--- src/rtl/storage_arbiter_pkg.sv ---
// Shared types and constants for the storage arbiter slice.
package storage_arbiter_pkg;

  localparam int DEF_WIDTH = 8;
  localparam int DEF_N_REQ = 4;

  localparam logic [1:0] OP_WRITE  = 2'b00;
  localparam logic [1:0] OP_PRESET = 2'b01;
  localparam logic [1:0] OP_CLEAR  = 2'b10;
  localparam logic [1:0] OP_NOP    = 2'b11;

  typedef enum logic [1:0] {
    ST_IDLE  = 2'b00,
    ST_GRANT = 2'b01,
    ST_ACK   = 2'b10
  } state_t;

endpackage

--- src/rtl/storage_cell.sv ---
// Shared register: clear > preset > load; updates on the edge its control is high.
// No handshake; the arbiter asserts at most one control per transaction.
module storage_cell
  import storage_arbiter_pkg::*;
#(
  parameter int WIDTH = DEF_WIDTH
) (
  input  logic             clk,
  input  logic             rst_n,
  input  logic             en,
  input  logic             preset,
  input  logic             clear,
  input  logic [WIDTH-1:0] d,
  output logic [WIDTH-1:0] q
);

  always_ff @(posedge clk or negedge rst_n) begin
    if (!rst_n)      q <= '0;
    else if (clear)  q <= '0;
    else if (preset) q <= '1;
    else if (en)     q <= d;
  end

endmodule

--- src/rtl/storage_arbiter.sv ---
// Round-robin arbiter granting one requester access to a shared register; 3 cycles/transaction.
// Requesters hold req until ack; losers simply wait, no queueing beyond the req level.
module storage_arbiter
  import storage_arbiter_pkg::*;
#(
  parameter int WIDTH = DEF_WIDTH,
  parameter int N_REQ = DEF_N_REQ
) (
  input  logic                   clk,
  input  logic                   rst_n,
  input  logic [N_REQ-1:0]       req,
  input  logic [2*N_REQ-1:0]     op,
  input  logic [WIDTH*N_REQ-1:0] wdata,
  output logic [N_REQ-1:0]       gnt,
  output logic [N_REQ-1:0]       ack,
  output logic                   busy,
  output logic [WIDTH-1:0]       q
);

  localparam int PW = (N_REQ > 1) ? $clog2(N_REQ) : 1;

  state_t           state;
  logic [PW-1:0]    ptr;
  logic [PW-1:0]    winner;
  logic [PW-1:0]    ptr_nxt;
  logic [1:0]       lat_op;
  logic [WIDTH-1:0] lat_dat;
  logic             sel_vld;
  logic [PW-1:0]    sel_idx;
  logic [PW:0]      cand;
  logic             cell_en;
  logic             cell_preset;
  logic             cell_clear;

  // Scan from ptr upward with wrap; first asserted request wins.
  always_comb begin
    sel_vld = 1'b0;
    sel_idx = '0;
    cand    = '0;
    for (int i = 0; i < N_REQ; i++) begin
      cand = {1'b0, ptr} + (PW+1)'(i);
      if (cand >= (PW+1)'(N_REQ)) cand = cand - (PW+1)'(N_REQ);
      if (!sel_vld && req[cand[PW-1:0]]) begin
        sel_vld = 1'b1;
        sel_idx = cand[PW-1:0];
      end
    end
  end

  assign ptr_nxt = (winner == PW'(N_REQ-1)) ? '0 : winner + 1'b1;
  assign busy    = (state != ST_IDLE);

  always_ff @(posedge clk or negedge rst_n) begin
    if (!rst_n) begin
      state   <= ST_IDLE;
      ptr     <= '0;
      winner  <= '0;
      lat_op  <= '0;
      lat_dat <= '0;
      gnt     <= '0;
      ack     <= '0;
    end else begin
      case (state)
        ST_IDLE: begin
          if (sel_vld) begin
            winner       <= sel_idx;
            lat_op       <= op[2*int'(sel_idx) +: 2];
            lat_dat      <= wdata[WIDTH*int'(sel_idx) +: WIDTH];
            gnt[sel_idx] <= 1'b1;
            state        <= ST_GRANT;
          end
        end
        ST_GRANT: begin
          gnt         <= '0;
          ack[winner] <= 1'b1;
          state       <= ST_ACK;
        end
        ST_ACK: begin
          ack   <= '0;
          ptr   <= ptr_nxt;
          state <= ST_IDLE;
        end
        default: state <= ST_IDLE;
      endcase
    end
  end

  // The register commits on the edge that closes GRANT, so q is new during ACK.
  assign cell_en     = (state == ST_GRANT) && (lat_op == OP_WRITE);
  assign cell_preset = (state == ST_GRANT) && (lat_op == OP_PRESET);
  assign cell_clear  = (state == ST_GRANT) && (lat_op == OP_CLEAR);

  storage_cell #(.WIDTH(WIDTH)) u_cell (
    .clk    (clk),
    .rst_n  (rst_n),
    .en     (cell_en),
    .preset (cell_preset),
    .clear  (cell_clear),
    .d      (lat_dat),
    .q      (q)
  );

endmodule

--- config.mk ---
export PLATFORM = ihp-sg13g2
export DESIGN_NAME = storage_arbiter
export DESIGN_NICKNAME = d
export VERILOG_FILES = /design/src/rtl/storage_arbiter_pkg.sv /design/src/rtl/storage_cell.sv /design/src/rtl/storage_arbiter.sv
export SDC_FILE = /design/constraint.sdc
export NUM_CORES = 1
export LEC_CHECK = 0
export ABC_CLOCK_PERIOD_IN_PS = 1300
export BUFFER_PORTS_ARGS = -buffer_cell sg13g2_buf_2
export CAP_MARGIN = 20
export CORE_MARGIN = 20
export CORE_UTILIZATION = 47
export DETAILED_ROUTE_END_ITERATION = 10
export PLACE_DENSITY_LB_ADDON = 0.08
export SETUP_SLACK_MARGIN = 0.02
export SLEW_MARGIN = 15
export SYNTH_ARGS = -nofsm -noshare
export SYNTH_HDL_FRONTEND = slang
export SYNTH_HIERARCHICAL = 1
export SYNTH_SLANG_ARGS = --single-unit
--- constraint.sdc ---
create_clock -name clk -period 1.3 [get_ports clk]
set_clock_uncertainty 0.05 [all_clocks]
set_input_delay 0.26 -clock clk [delete_from_list [all_inputs] [get_ports clk]]
set_output_delay 0.26 -clock clk [all_outputs]
set_load 0.005 [all_outputs]
--- ihp-sg13g2_excerpts/config.mk ---
# From ihp-sg13g2/config.mk (excerpt)
# The design's config.mk overrides what is set with ?=.
export DONT_USE_CELLS += \
sg13g2_lgcp_1 \
sg13g2_sighold \
sg13g2_slgcp_1 \
sg13g2_dfrbp_2
export IO_PLACER_V ?= Metal2
export IO_PLACER_H ?= Metal3
export CORE_MARGIN ?= 17.5
export PLACE_DENSITY ?= 0.65
export MIN_ROUTING_LAYER    ?= Metal2
export MAX_ROUTING_LAYER    ?= Metal5
--- ihp-sg13g2_excerpts/tech.lef ---
# From ihp-sg13g2/lef/sg13g2_tech.lef (excerpt)
LAYER Metal1
  TYPE ROUTING ;
  DIRECTION HORIZONTAL ;
  PITCH 0.42 ;
  WIDTH 0.16 ;
END Metal1
LAYER Metal2
  TYPE ROUTING ;
  DIRECTION VERTICAL ;
  PITCH 0.48 ;
  WIDTH 0.20 ;
END Metal2
LAYER Metal3
  TYPE ROUTING ;
  DIRECTION HORIZONTAL ;
  PITCH 0.42 ;
  WIDTH 0.20 ;
END Metal3
LAYER Metal4
  TYPE ROUTING ;
  DIRECTION VERTICAL ;
  PITCH 0.48 ;
  WIDTH 0.20 ;
END Metal4
LAYER Metal5
  TYPE ROUTING ;
  DIRECTION HORIZONTAL ;
  PITCH 0.42 ;
  WIDTH 0.20 ;
END Metal5
# From ihp-sg13g2/lef/sg13g2_stdcell.lef (excerpt)
SITE CoreSite
  CLASS CORE ;
  SIZE 0.48 BY 3.78 ;
END CoreSite
--- ihp-sg13g2_excerpts/setRC.tcl ---
# From ihp-sg13g2/setRC.tcl (excerpt)
# kohm/um and pF/um, for estimates until the routed wires are extracted.
set_layer_rc -layer Metal2 -resistance 2.53519E-03 -capacitance 1.69121E-04
set_layer_rc -layer Metal3 -resistance 1.54329E-03 -capacitance 1.82832E-04
set_layer_rc -layer Metal4 -resistance 6.31424E-04 -capacitance 1.66454E-04
set_layer_rc -layer Metal5 -resistance 6.84051E-04 -capacitance 8.57431E-05
set_wire_rc -signal -resistance 2.07259E-03 -capacitance 1.73072E-04
set_wire_rc -clock -resistance 2.48603E-03 -capacitance 1.44812E-04
--- ihp-sg13g2_excerpts/cells.lib ---
/* Parts of the Liberty data used for synthesis and timing (excerpt, values as in the source). It
   holds, for a selection of cell families, the type with the most instances after synthesis (run
   1). It also covers part of the worst setup path after layout (run 1). Some of that path's arcs
   have their delay table, with only the index points near the path's slews and loads. Where several
   tables fit an arc's edges, the slowest sets its delay; tables that set no delay on this path are
   left out. Further tables are examples, with their first few index points only. Other cells,
   attributes and tables are omitted. */
/* ihp-sg13g2/lib/sg13g2_stdcell_typ_1p20V_25C.lib */
library (sg13g2_stdcell_typ_1p20V_25C) {
  delay_model : table_lookup;
  capacitive_load_unit (1,pf);
  leakage_power_unit : "1pW";
  time_unit : "1ns";
  voltage_unit : "1V";
  nom_temperature : 25;
  nom_voltage : 1.2;
  operating_conditions (sg13g2_stdcell_typ_1p20V_25C) {
    process : 1;
    temperature : 25;
    voltage : 1.2;
  }
  power_lut_template (POWER_7x7ds1) {
    variable_1 : input_transition_time;
    variable_2 : total_output_net_capacitance;
  }
  lu_table_template (TIMING_DELAY_7x7ds1) {
    variable_1 : input_net_transition;
    variable_2 : total_output_net_capacitance;
  }
  power_lut_template (passive_POWER_7x1ds1) {
    variable_1 : input_transition_time;
  }
  cell (sg13g2_a22oi_1) {
    area : 10.8486;
    cell_leakage_power : 138.865;
    pin (Y) {
      direction : "output";
      function : "!((A1*A2)+(B1*B2))";
      timing () {
        related_pin : "B1";
        timing_sense : negative_unate;
        timing_type : combinational;
        when : "(A1 * !A2)";
        cell_fall (TIMING_DELAY_7x7ds1) {
          index_1 ("0.0186, 0.0966");
          index_2 ("0.001, 0.0234, 0.039");
          values ( \
            "0.0392895, 0.132523, 0.196442", \
            "0.0650739, 0.169775, 0.234439" \
          );
        }
      }
    }
    pin (A1) {
      direction : "input";
      capacitance : 0.00310361;
      rise_capacitance : 0.00308057;
      fall_capacitance : 0.00312665;
    }
    pin (A2) {
      direction : "input";
      capacitance : 0.00309569;
      rise_capacitance : 0.00314706;
      fall_capacitance : 0.00304433;
    }
    pin (B1) {
      direction : "input";
      capacitance : 0.00303787;
      rise_capacitance : 0.00317505;
      fall_capacitance : 0.0029007;
    }
    pin (B2) {
      direction : "input";
      capacitance : 0.00301539;
      rise_capacitance : 0.00307879;
      fall_capacitance : 0.002952;
    }
  }
  cell (sg13g2_and2_1) {
    area : 9.072;
    cell_leakage_power : 137.61;
    pin (X) {
      direction : "output";
      function : "(A*B)";
      timing () {
        related_pin : "B";
        timing_sense : positive_unate;
        timing_type : combinational;
        cell_rise (TIMING_DELAY_7x7ds1) {
          index_1 ("0.0186, 0.0966, 0.174");
          index_2 ("0.001, 0.0234, 0.039");
          values ( \
            "0.0708644, 0.139707, 0.183297", \
            "0.101782, 0.171414, 0.21506", \
            "0.12286, 0.19369, 0.237393" \
          );
        }
      }
      internal_power () {
        related_pin : "B";
        rise_power (POWER_7x7ds1) {
          index_1 ("0.0186, 0.0966");
          index_2 ("0.001, 0.0234, 0.039");
          values ( \
            "0.00794628, 0.00835555, 0.00835794", \
            "0.00769558, 0.00806195, 0.00815991" \
          );
        }
      }
    }
    pin (A) {
      direction : "input";
      capacitance : 0.00254256;
      rise_capacitance : 0.00254437;
      fall_capacitance : 0.00254074;
    }
    pin (B) {
      direction : "input";
      capacitance : 0.00253612;
      rise_capacitance : 0.0025895;
      fall_capacitance : 0.00248274;
    }
  }
  cell (sg13g2_buf_2) {
    area : 9.072;
    pin (X) {
      direction : "output";
      function : "A";
      timing () {
        related_pin : "A";
        timing_sense : positive_unate;
        timing_type : combinational;
        cell_rise (TIMING_DELAY_7x7ds1) {
          index_1 ("0.0186, 0.0966, 0.174");
          index_2 ("0.001, 0.0468");
          values ( \
            "0.0560683, 0.126202", \
            "0.0935084, 0.164723", \
            "0.117733, 0.190429" \
          );
        }
      }
    }
    pin (A) {
      direction : "input";
      capacitance : 0.00261926;
      rise_capacitance : 0.002663;
      fall_capacitance : 0.00257552;
    }
  }
  cell (sg13g2_dfrbpq_1) {
    area : 48.9888;
    cell_leakage_power : 510.516;
    pin (Q) {
      direction : "output";
      function : "IQ";
    }
    pin (CLK) {
      direction : "input";
      capacitance : 0.00276968;
      rise_capacitance : 0.00296935;
      fall_capacitance : 0.00253673;
      internal_power () {
        rise_power (passive_POWER_7x1ds1) {
          index_1 ("0.0186, 0.0966, 0.174");
          values ( \
            "0.0110468, 0.0106605, 0.0106869" \
          );
        }
      }
    }
    pin (D) {
      direction : "input";
      capacitance : 0.00141962;
      rise_capacitance : 0.00140953;
      fall_capacitance : 0.00142972;
    }
    pin (RESET_B) {
      direction : "input";
      capacitance : 0.00508666;
      rise_capacitance : 0.00509659;
      fall_capacitance : 0.00507838;
    }
    ff (IQ,IQN) {
      clear : "RESET_B'";
      clocked_on : "CLK";
      next_state : "D";
    }
  }
  cell (sg13g2_dfrbpq_2) {
    area : 50.8032;
    pin (Q) {
      direction : "output";
      function : "IQ";
      timing () {
        related_pin : "CLK";
        timing_sense : non_unate;
        timing_type : rising_edge;
        cell_rise (TIMING_DELAY_7x7ds1) {
          index_1 ("0.0186, 0.0966");
          index_2 ("0.001, 0.0468");
          values ( \
            "0.167479, 0.239245", \
            "0.205028, 0.276785" \
          );
        }
      }
    }
    pin (CLK) {
      direction : "input";
      capacitance : 0.00277906;
      rise_capacitance : 0.00297907;
      fall_capacitance : 0.00254571;
    }
    pin (D) {
      direction : "input";
      capacitance : 0.00142328;
      rise_capacitance : 0.00141333;
      fall_capacitance : 0.00143324;
    }
    pin (RESET_B) {
      direction : "input";
      capacitance : 0.00513072;
      rise_capacitance : 0.00514108;
      fall_capacitance : 0.00512209;
    }
    ff (IQ,IQN) {
      clear : "RESET_B'";
      clocked_on : "CLK";
      next_state : "D";
    }
  }
  cell (sg13g2_nor2_1) {
    area : 7.2576;
    pin (Y) {
      direction : "output";
      function : "!(A+B)";
      timing () {
        related_pin : "B";
        timing_sense : negative_unate;
        timing_type : combinational;
        cell_fall (TIMING_DELAY_7x7ds1) {
          index_1 ("0.0186, 0.0966");
          index_2 ("0.001, 0.0234");
          values ( \
            "0.0219387, 0.0737406", \
            "0.0431965, 0.119781" \
          );
        }
      }
    }
    pin (A) {
      direction : "input";
      capacitance : 0.00304068;
      rise_capacitance : 0.00301218;
      fall_capacitance : 0.00306918;
    }
    pin (B) {
      direction : "input";
      capacitance : 0.00291906;
      rise_capacitance : 0.00299277;
      fall_capacitance : 0.00284534;
    }
  }
  cell (sg13g2_o21ai_1) {
    area : 9.072;
    cell_leakage_power : 126.64;
    pin (Y) {
      direction : "output";
      function : "!((A1+A2)*B1)";
    }
    pin (A1) {
      direction : "input";
      capacitance : 0.00337155;
      rise_capacitance : 0.00346418;
      fall_capacitance : 0.00327892;
    }
    pin (A2) {
      direction : "input";
      capacitance : 0.0033406;
      rise_capacitance : 0.00352754;
      fall_capacitance : 0.00315366;
    }
    pin (B1) {
      direction : "input";
      capacitance : 0.00320963;
      rise_capacitance : 0.00329962;
      fall_capacitance : 0.00311964;
    }
  }
}
Cells and area after synthesis (run 1), for the excerpt's cell types
{ "synth_cell_usage": {"columns": ["lib_cell", "count", "total_area_um2"], "rows": [
  ["dfrbpq_1", 32, 1567.6],
  ["and2_1", 25, 226.8],
  ["a22oi_1", 20, 217.0],
  ["o21ai_1", 17, 154.2],
  ["nor2_1", 10, 72.6],
  ["buf_2", 3, 27.2],
  ["types not in the excerpt (23)", 83, 985.2],
  ["total", 190, 3250.6]
]} }

Worst setup path after layout (run 1), arc by arc
Loads are pin plus wire capacitance. Wire resistance can move a delay away from a plain table lookup.
{ "layout_path_start": {"path_type": "register -> register", "launch_clk_at_ns": 0.2159} }
{ "layout_arcs": {"columns": ["lib_cell", "pins", "edge_in_out", "wire_delay_in_ns", "input_slew_ns", "fanout", "load_cap_pF", "cell_delay_ns"], "rows": [
  ["dfrbpq_2", "CLK to Q", "rise to rise", 0.0000, 0.0358, 7, 0.0299, 0.2207],
  ["nor2_1", "B to Y", "rise to fall", 0.0006, 0.0716, 2, 0.0089, 0.0605],
  ["o21ai_1", "A1 to Y", "fall to rise", 0.0000, 0.0473, 3, 0.0109, 0.1474],
  ["buf_2", "A to X", "rise to rise", 0.0000, 0.1388, 6, 0.0289, 0.1504],
  ["buf_2", "A to X", "rise to rise", 0.0005, 0.0708, 5, 0.0170, 0.1059],
  ["and2_1", "B to X", "rise to rise", 0.0001, 0.0463, 1, 0.0037, 0.0901],
  ["a22oi_1", "B1 to Y", "rise to fall", 0.0000, 0.0290, 1, 0.0052, 0.0606],
  ["a221oi_1", "A2 to Y", "fall to rise", 0.0001, 0.0664, 1, 0.0031, 0.1558]
]} }
{ "layout_capture": {"arrival_ns": 1.2086, "required_ns": 1.3274, "setup_slack_ns": 0.1187} }

==> run metrics, run 1 <==
vias after detailed routing 1627; total of max-cap violations 0; gate count of the mapped netlist 190; Final Power 4.13 mW; gpl congestion 0.548; vias in the first global route 1782; number of hold violations in the final report 0; crit-path leading delay family compound AO/OA/AOI/OAI gates; data arrival time of the worst path 1210 ps; Netlist cell types 29; RSZ-0062 raised after global routing no; number of placement rows 21; initial antenna violation count 0; least setup slack across all paths after layout 119 ps; maximum count of clock buffers along a single path 2; pins over their fanout limit 0; area growth from synthesis to layout 22.1%; max incr delay on CP 220 ps; type of destination of the critical path flop; number of inserted diodes 0; Starting Density 49.6%; Final Max Slew Viols 0; final non-filler cell total 282; DRC violation count after routing 0; most common cell after layout, fill and taps aside sg13g2_buf_2; TritonCTS clock tree done; Seq/Total Area, Yosys 48.2%; combinational family with the most area after synthesis compound AO/OA/AOI/OAI gates; Routed WL 6680 um; proportion of netlist area held by the largest area contributor 48.2%; Antenna Violating Nets Remaining 0; routed wire length per instance 23.7 um; power density cells 1040 mW/mm2; Avg Synthesized Cell Area 17.1 um2; library cell occupying the most area in the post-synthesis netlist sg13g2_dfrbpq_1; cell count after placement 271; cell types with the largest area share after synthesis sg13g2_dfrbpq_1 48%, sg13g2_and2_1 7.0%, sg13g2_a22oi_1 6.7%, sg13g2_a221oi_1 5.4%, sg13g2_o21ai_1 4.7%; share of final-layout standard cells stronger than drive strength 1 31.9%; critical path peak fanout 7; Final setup viols 0; simple logic cell fraction of the synthesized area 19.4%; all-layer global routing usage 6.17%; clock network latency to the later pin of the worst-skew pair 220 ps; setup TNS after final layout 0 ps; total Metal4 wirelength after detailed routing 29 um; pin count of the biggest net entering global routing 9; Port Buffer Count 62; Most common cell on crit path sg13g2_buf_2; start-to-end type of the worst setup path flop to flop; count of hold buffers inserted by post-cts repair 0; post-synthesis instance area 0.00325 mm2; Yosys reg bits 32; total iterations of the first detailed-routing run 4; die span in y 123 um; nets in the synthesized netlist 236; post-layout utilization of the core 60.6%; complex-gate fraction of the synthesized area 22.3%; clock sink count 32; LEAKAGE 182 nW; number of buffer and inverter instances along the worst setup path 2; HPWL after DPL 5390 um; tap cell count 0; htree depth 3; worst endpoint required time 1330 ps; IR drop worst, VDD 17.3 mV; Iter 0 DRT Violations 35; Min-Delay Path Class primary input to asynchronous set/reset pin; core footprint 0.00655 mm2; worst-case setup slack after placement -9.56 ps; proportion of synthesized area in mux cells 0%; highest attainable clock frequency 0.847 GHz; cell with the largest stage delay on the worst path sg13g2_dfrbpq_2; Chip Width 123 um; run status finished clean; flip-flop cell with the highest count after synthesis sg13g2_dfrbpq_1; post-route clock period utilization 90.9%; cell-by-cell listing of the critical path nor2_1 -> o21ai_1 -> buf_2 -> buf_2 -> and2_1 -> a22oi_1 -> a221oi_1; global-route wire length before repair 10400 um; clock root buffer master sg13g2_buf_4; Clock Pin Slew Worst Setup and Hold Paths 40 ps; WL Metal2 3170 um; number of synthesis warnings 4; min Tclk post-route 1180 ps; nets@finish 330; leading cell types in the layout, fill and taps excluded 70 x sg13g2_buf_2, 31 x sg13g2_dfrbpq_1, 25 x sg13g2_and2_1, 22 x sg13g2_buf_1, 20 x sg13g2_a22oi_1; gr ovfl total 0; type of element launching the critical path flop; synthesized-area fraction occupied by xor and xnor cells 0.447%; area of the die 0.0152 mm2; total CTS buffers 9; Metal3 Wirelength 3480 um; actual slew at the worst max-slew pin 262 ps; routed via count divided by cell count 5.77; Slew Limit Headroom 89.6%; Boundary Pins 63
flip-flops by register name (all words and copies together), names as in the netlist:
name	flops
lat_dat	8
u_cell/q	8
ack	4
gnt	4
lat_op	2
ptr	2
state	2
winner	2
cell families after synthesis:
family                    Yosys count
and+or+nand+nor                    69
AOI/OAI and AO/OA                  67
DFF                                32
buffers and inverters              21
xor gates and xnor gates            1
report_power, final:
group | total, mW | switching [mW] | internal, mW
Sequential | 2.20 | 0.188 | 2.01
Combinational | 1.47 | 0.701 | 0.769
Clock | 0.466 | 0.213 | 0.252
worst paths after layout:
path / from / end / slack, ps / depth (start not counted)
max: ptr[1]$_DFFE_PN0P_ / lat_dat[1]$_DFFE_PN0P_ / 120 / 7
max reg2reg: ptr[1]$_DFFE_PN0P_ / lat_dat[1]$_DFFE_PN0P_ / 120 / 7
min in group clk: wdata[0] / lat_dat[0]$_DFFE_PN0P_ / 220 / 3
max in group asynchronous: rst_n / lat_dat[7]$_DFFE_PN0P_ / 680 / 2
min reg2reg: gnt[1]$_DFFE_PN0P_ / gnt[1]$_DFFE_PN0P_ / 250 / 2
min: rst_n / lat_dat[1]$_DFFE_PN0P_ / 220 / 1
final cells by class:
| class | instances | area [um2] |
|---|---|---|
| Timing Repair Buffer | 95 | 847 |
| Multi-Input combinational cell | 137 | 1370 |
| Sequential cell | 32 | 1570 |
| Clock buffer | 9 | 131 |
| Inverter | 9 | 50.8 |
| Fill cell | 379 | 2580 |
through the flow:
step | hold slack, ps | cell area, um2
global route | 212 | 3970
CTS | 217 | 3950
global placement | 234 | 3820
detailed placement | 238 | 3820
finish | 223 | 3970
floorplan | 224 | 3250
layer usage:
layer	vias up	part of all wire, %	global-route usage (%)
Metal5	-	0	0
Metal4	0	0.43	0
Metal3	10	52	11.6
Metal2	727	47	13.3
Metal1	890	-	-
cells in the mapped netlist, types with 2 or more instances:
| cell | count |
|---|---|
| sg13g2_buf_2 | 3 |
| sg13g2_nand3b_1 | 2 |
| sg13g2_buf_8 | 2 |
| sg13g2_dfrbpq_1 | 32 |
| sg13g2_nand2b_1 | 9 |
| sg13g2_a22oi_1 | 20 |
| sg13g2_a21o_1 | 3 |
| sg13g2_nand2_1 | 7 |
| sg13g2_a21oi_1 | 14 |
| sg13g2_nor3_1 | 2 |
| sg13g2_nor2_1 | 10 |
| sg13g2_nand2b_2 | 3 |
| sg13g2_nor2b_1 | 4 |
| sg13g2_inv_1 | 8 |
| sg13g2_buf_16 | 3 |
| sg13g2_a221oi_1 | 12 |
| sg13g2_or2_1 | 2 |
| sg13g2_buf_4 | 3 |
| sg13g2_and2_1 | 25 |
| sg13g2_o21ai_1 | 17 |
what timing repair did:
action	4_1_cts	5_1_grt
setup endpoints to repair	0	10
setup buffers	0	2
gates resized for setup	0	4
Note: power is estimated with default switching activity, not from simulation.
==> inputs of run 2 (changes only) <==
--- a/config.mk
+++ b/config.mk
@@ -8,6 +8,7 @@
 export ABC_CLOCK_PERIOD_IN_PS = 1300
 export BUFFER_PORTS_ARGS = -buffer_cell sg13g2_buf_2
 export CAP_MARGIN = 20
+export CORE_ASPECT_RATIO = 1.25
 export CORE_MARGIN = 20
 export CORE_UTILIZATION = 47
 export DETAILED_ROUTE_END_ITERATION = 10
==> run metrics, run 2 (same netlist as run 1, synthesis figures left out) <==
total iterations of the first detailed-routing run 4; pin count of the biggest net entering global routing 9; TritonCTS clock tree done; critical path peak fanout 8; leading cell types in the layout, fill and taps excluded 69 x sg13g2_buf_2, 31 x sg13g2_dfrbpq_1, 25 x sg13g2_and2_1, 20 x sg13g2_a22oi_1; Routed WL 6350 um; gr ovfl total 0; Chip Width 114 um; Iter 0 DRT Violations 63; post-route clock period utilization 90.9%; type of destination of the critical path flop; number of hold violations in the final report 0; clock network latency to the later pin of the worst-skew pair 210 ps; setup TNS after final layout 0 ps; all-layer global routing usage 6.04%; data arrival time of the worst path 1210 ps; Antenna Violating Nets Remaining 0; Final setup viols 0; Min-Delay Path Class primary input to asynchronous set/reset pin; tap cell count 0; HPWL after DPL 5260 um; clock root buffer master sg13g2_buf_4; global-route wire length before repair 9880 um; area of the die 0.0152 mm2; maximum count of clock buffers along a single path 2; routed wire length per instance 22.8 um; power density cells 1030 mW/mm2; IR drop worst, VDD 8.97 mV; core footprint 0.00643 mm2; start-to-end type of the worst setup path flop to flop; die span in y 133 um; worst endpoint required time 1330 ps; highest attainable clock frequency 0.846 GHz; worst reg2reg path endpoint lat_dat[1]$_DFFE_PN0P_; nets@finish 326; vias after detailed routing 1580; Final Max Slew Viols 0; Boundary Pins 63; largest registers ranked by flip-flop count lat_dat (8), u_cell/q (8); area growth from synthesis to layout 22.1%; routed via count divided by cell count 5.68; RSZ-0062 raised after global routing yes; area of all placed cells without fillers 0.00397 mm2; total CTS buffers 9; fill cell total of the finished layout 366; initial antenna violation count 0; min Tclk post-route 1180 ps; vias in the first global route 1708; pins over their fanout limit 0; gpl congestion 0.584; Port Buffer Count 62; LEAKAGE 173 nW; htree depth 3; number of inserted diodes 0; number of placement rows 23; FF-to-FF setup slack 120 ps; total of max-cap violations 0; r2r worst-path depth 7; count of hold buffers inserted by post-cts repair 0; post-place instance area 0.00381 mm2; Slew Limit Headroom 89.8%; smallest hold slack 225 ps; most common cell after layout, fill and taps aside sg13g2_buf_2; setup repair bufs after CTS 0; actual slew at the worst max-slew pin 255 ps; RR Startpoint ptr[1]$_DFFE_PN0P_; Starting Density 50.6%; DRC violation count after routing 0; share of final-layout standard cells stronger than drive strength 1 33.8%; type of element launching the critical path flop; clock sink count 32; Clock Pin Slew Worst Setup and Hold Paths 40 ps; run status finished clean
[run 2: metrics by stage]
| stage | utilization (%) | worst slack, ps | power, mW | cells |
|---|---|---|---|---|
| floorplan | - | 32.1 | 3.26 | 190 |
| global placement | 59.3 | 31.0 | 3.62 | 269 |
| detailed placement | 59.3 | -5.54 | 3.64 | 269 |
| CTS | 61.3 | 48.5 | 4.11 | 278 |
| global route | 61.8 | 17.3 | 4.37 | 278 |
| finish | 61.8 | 118 | 4.11 | 278 |
[run 2: repair_timing]
action,in CTS,in global routing
gates resized for setup,1,8
setup endpoints to repair,1,15
pin swaps,0,2
[run 2: layer usage]
metal,GRT usage (%),vias up,share of wire [%],wire (um)
Metal1,-,886,-,-
Metal5,0,-,0,0
Metal3,11.2,13,51,3240
Metal2,13.1,681,48,3050
Metal4,0,0,0.88,56
[run 2: cell type report]
| class | instances | area (um2) | share of cell area (%) |
|---|---|---|---|
| repair buffers | 91 | 831 | 20.9 |
| flip-flops and latches | 32 | 1570 | 39.5 |
| multi-input cells | 137 | 1390 | 35.0 |
| clock buffers | 9 | 131 | 3.29 |
| inverters | 9 | 50.8 | 1.28 |
[run 2: worst max-delay path: stages (launching register included)]
cell             delay, ps
sg13g2_dfrbpq_2        210
sg13g2_nand2b_2        120
sg13g2_a21oi_2          90
sg13g2_nand3b_1         90
sg13g2_buf_4           120
sg13g2_buf_2           120
sg13g2_a22oi_1         100
sg13g2_a221oi_1        140
[run 2: worst max-delay path by stage]
stage	start	to	slack [ps]	depth (start not counted)
CTS	ptr[1]$_DFFE_PN0P_	lat_dat[7]$_DFFE_PN0P_	50	7
global placement	req[3]	lat_dat[6]$_DFFE_PN0P_	30	8
floorplan	state[0]$_DFFE_PN0P_	u_cell/q[1]$_DFFE_PN0P_	30	6
detailed placement	req[3]	lat_dat[7]$_DFFE_PN0P_	-6	8
global route	ptr[1]$_DFFE_PN0P_	lat_dat[7]$_DFFE_PN0P_	20	7
finish	ptr[1]$_DFFE_PN0P_	lat_dat[1]$_DFFE_PN0P_	120	7
[run 2: power breakdown]
| group | switching, mW | internal, mW | total, mW |
|---|---|---|---|
| sequential | 0.200 | 2.01 | 2.21 |
| combinational | 0.682 | 0.760 | 1.44 |
| clock | 0.202 | 0.252 | 0.454 |
| total | 1.08 | 3.02 | 4.11 |
==> inputs of run 3 (changes only) <==
--- a/config.mk
+++ b/config.mk
@@ -10,7 +10,8 @@
 export CAP_MARGIN = 20
 export CORE_ASPECT_RATIO = 1.25
 export CORE_MARGIN = 20
-export CORE_UTILIZATION = 47
+export CORE_UTILIZATION = 40
+export CTS_BUF_LIST = sg13g2_buf_4
 export DETAILED_ROUTE_END_ITERATION = 10
 export PLACE_DENSITY_LB_ADDON = 0.08
 export SETUP_SLACK_MARGIN = 0.02
==> run metrics, run 3 (same netlist as run 1, synthesis figures left out) <==
type of destination of the critical path flop; global-route wire length before repair 9890 um; IR drop worst, VDD 11.2 mV; type of element launching the critical path flop; post-route clock period utilization 90.5%; Slew Limit Headroom 89.8%; leading cell types in the layout, fill and taps excluded 66 x sg13g2_buf_2, 31 x sg13g2_dfrbpq_1, 25 x sg13g2_and2_1, 21 x sg13g2_buf_1, 20 x sg13g2_a22oi_1; clock root buffer master sg13g2_buf_4; critical path peak fanout 8; total of max-cap violations 0; total CTS buffers 9; clock sink count 32; Clock Pin Slew Worst Setup and Hold Paths 30 ps; area of the die 0.0170 mm2; cell-by-cell listing of the critical path nand2b_2 -> a21oi_2 -> nand3b_1 -> buf_8 -> buf_1 -> a22oi_1 -> a221oi_1; LEAKAGE 246 nW; cell with the largest stage delay on the worst path sg13g2_dfrbpq_2; htree depth 3; number of placement rows 25; run status finished clean; vias after detailed routing 1530; Min-Delay Path Class primary input to flop; data arrival time of the worst path 1210 ps; pins over their fanout limit 0; share of final-layout standard cells stronger than drive strength 1 31.7%; nets@finish 326; RSZ-0062 raised after global routing yes; Boundary Pins 63; area growth from synthesis to layout 21.4%; power density cells 1030 mW/mm2; Final setup viols 0; Starting Density 42.9%; Iter 0 DRT Violations 75; routed via count divided by cell count 5.50; HPWL after DPL 5260 um; pin count of the biggest net entering global routing 9; actual slew at the worst max-slew pin 257 ps; max incr delay on CP 210 ps; all-layer global routing usage 5.40%; TritonCTS clock tree done; initial antenna violation count 0; Final Power 4.08 mW; number of hold violations in the final report 0; min Tclk post-route 1180 ps; highest attainable clock frequency 0.850 GHz; total iterations of the first detailed-routing run 4; maximum count of clock buffers along a single path 2; die span in y 141 um; routed wire length per instance 22.7 um; post-place instance area 0.00381 mm2; vias in the first global route 1710; area of all placed cells without fillers 0.00395 mm2; Routed WL 6310 um; number of inserted diodes 0; gr ovfl total 0; count of hold buffers inserted by post-cts repair 0; worst endpoint required time 1330 ps; most common cell after layout, fill and taps aside sg13g2_buf_2; Port Buffer Count 62; cell count after placement 269; core footprint 0.00758 mm2; start-to-end type of the worst setup path flop to flop; final non-filler cell total 278; gpl congestion 0.577; Antenna Violating Nets Remaining 0; setup repair bufs after CTS 0; DRC violation count after routing 0; setup TNS after final layout 0 ps; clock network latency to the later pin of the worst-skew pair 220 ps; largest registers ranked by flip-flop count lat_dat (8), u_cell/q (8); tap cell count 0; Final Max Slew Viols 0; Chip Width 121 um
-- run 3: metrics by stage --
step	hold WS [ps]	setup WS, ps	utilization (%)
finish	222	124	52.1
global route	223	11.3	52.1
CTS	215	86.6	52.0
detailed placement	241	28.5	50.3
global placement	232	45.5	50.3
floorplan	224	32.1	-
-- run 3: per-layer routing --
layer | track usage (%) | routed length [um] | up-vias
Metal1 | - | - | 886
Metal2 | 12.0 | 2980 | 637
Metal3 | 9.79 | 3300 | 7
Metal4 | 0 | 31 | 0
Metal5 | 0 | 0 | -
-- run 3: critical path: cells and delay by family (launching register included) --
| family | cells | cell delay, ps |
|---|---|---|
| AOI/OAI and AO/OA | 3 | 340 |
| buffers and inverters | 2 | 220 |
| DFF | 1 | 210 |
| and+or+nand+nor | 2 | 220 |
-- run 3: area by class of cell --
| cell class | instances | area (um2) |
|---|---|---|
| fill | 461 | 3630 |
| inverter | 9 | 50.8 |
| timing repair buffer | 91 | 818 |
| sequential | 32 | 1570 |
| clock buffer | 9 | 131 |
| multi-input combinational | 137 | 1380 |
-- run 3: timing repair --
| action | in CTS | in global routing |
|---|---|---|
| resized for setup | 0 | 2 |
| hold endpoints to repair | 0 | 0 |
| endpoints found under the setup margin | 0 | 8 |
-- run 3: worst paths after layout --
kind,from,endpoint,slack (ps),cells after the start
max reg2reg,ptr[1]$_DFFE_PN0P_,lat_dat[0]$_DFFE_PN0P_,120,7
min,wdata[4],lat_dat[4]$_DFFE_PN0P_,220,3
min in group asynchronous,rst_n,gnt[1]$_DFFE_PN0P_,230,1
max,ptr[1]$_DFFE_PN0P_,lat_dat[0]$_DFFE_PN0P_,120,7
min reg2reg,gnt[1]$_DFFE_PN0P_,gnt[1]$_DFFE_PN0P_,250,2
max in group asynchronous,rst_n,u_cell/q[0]$_DFFE_PN0P_,690,2
-- run 3: report_power, final --
part           internal (mW)  switching [mW]
Sequential              2.01           0.181
Clock                  0.252           0.201
Combinational          0.755           0.683
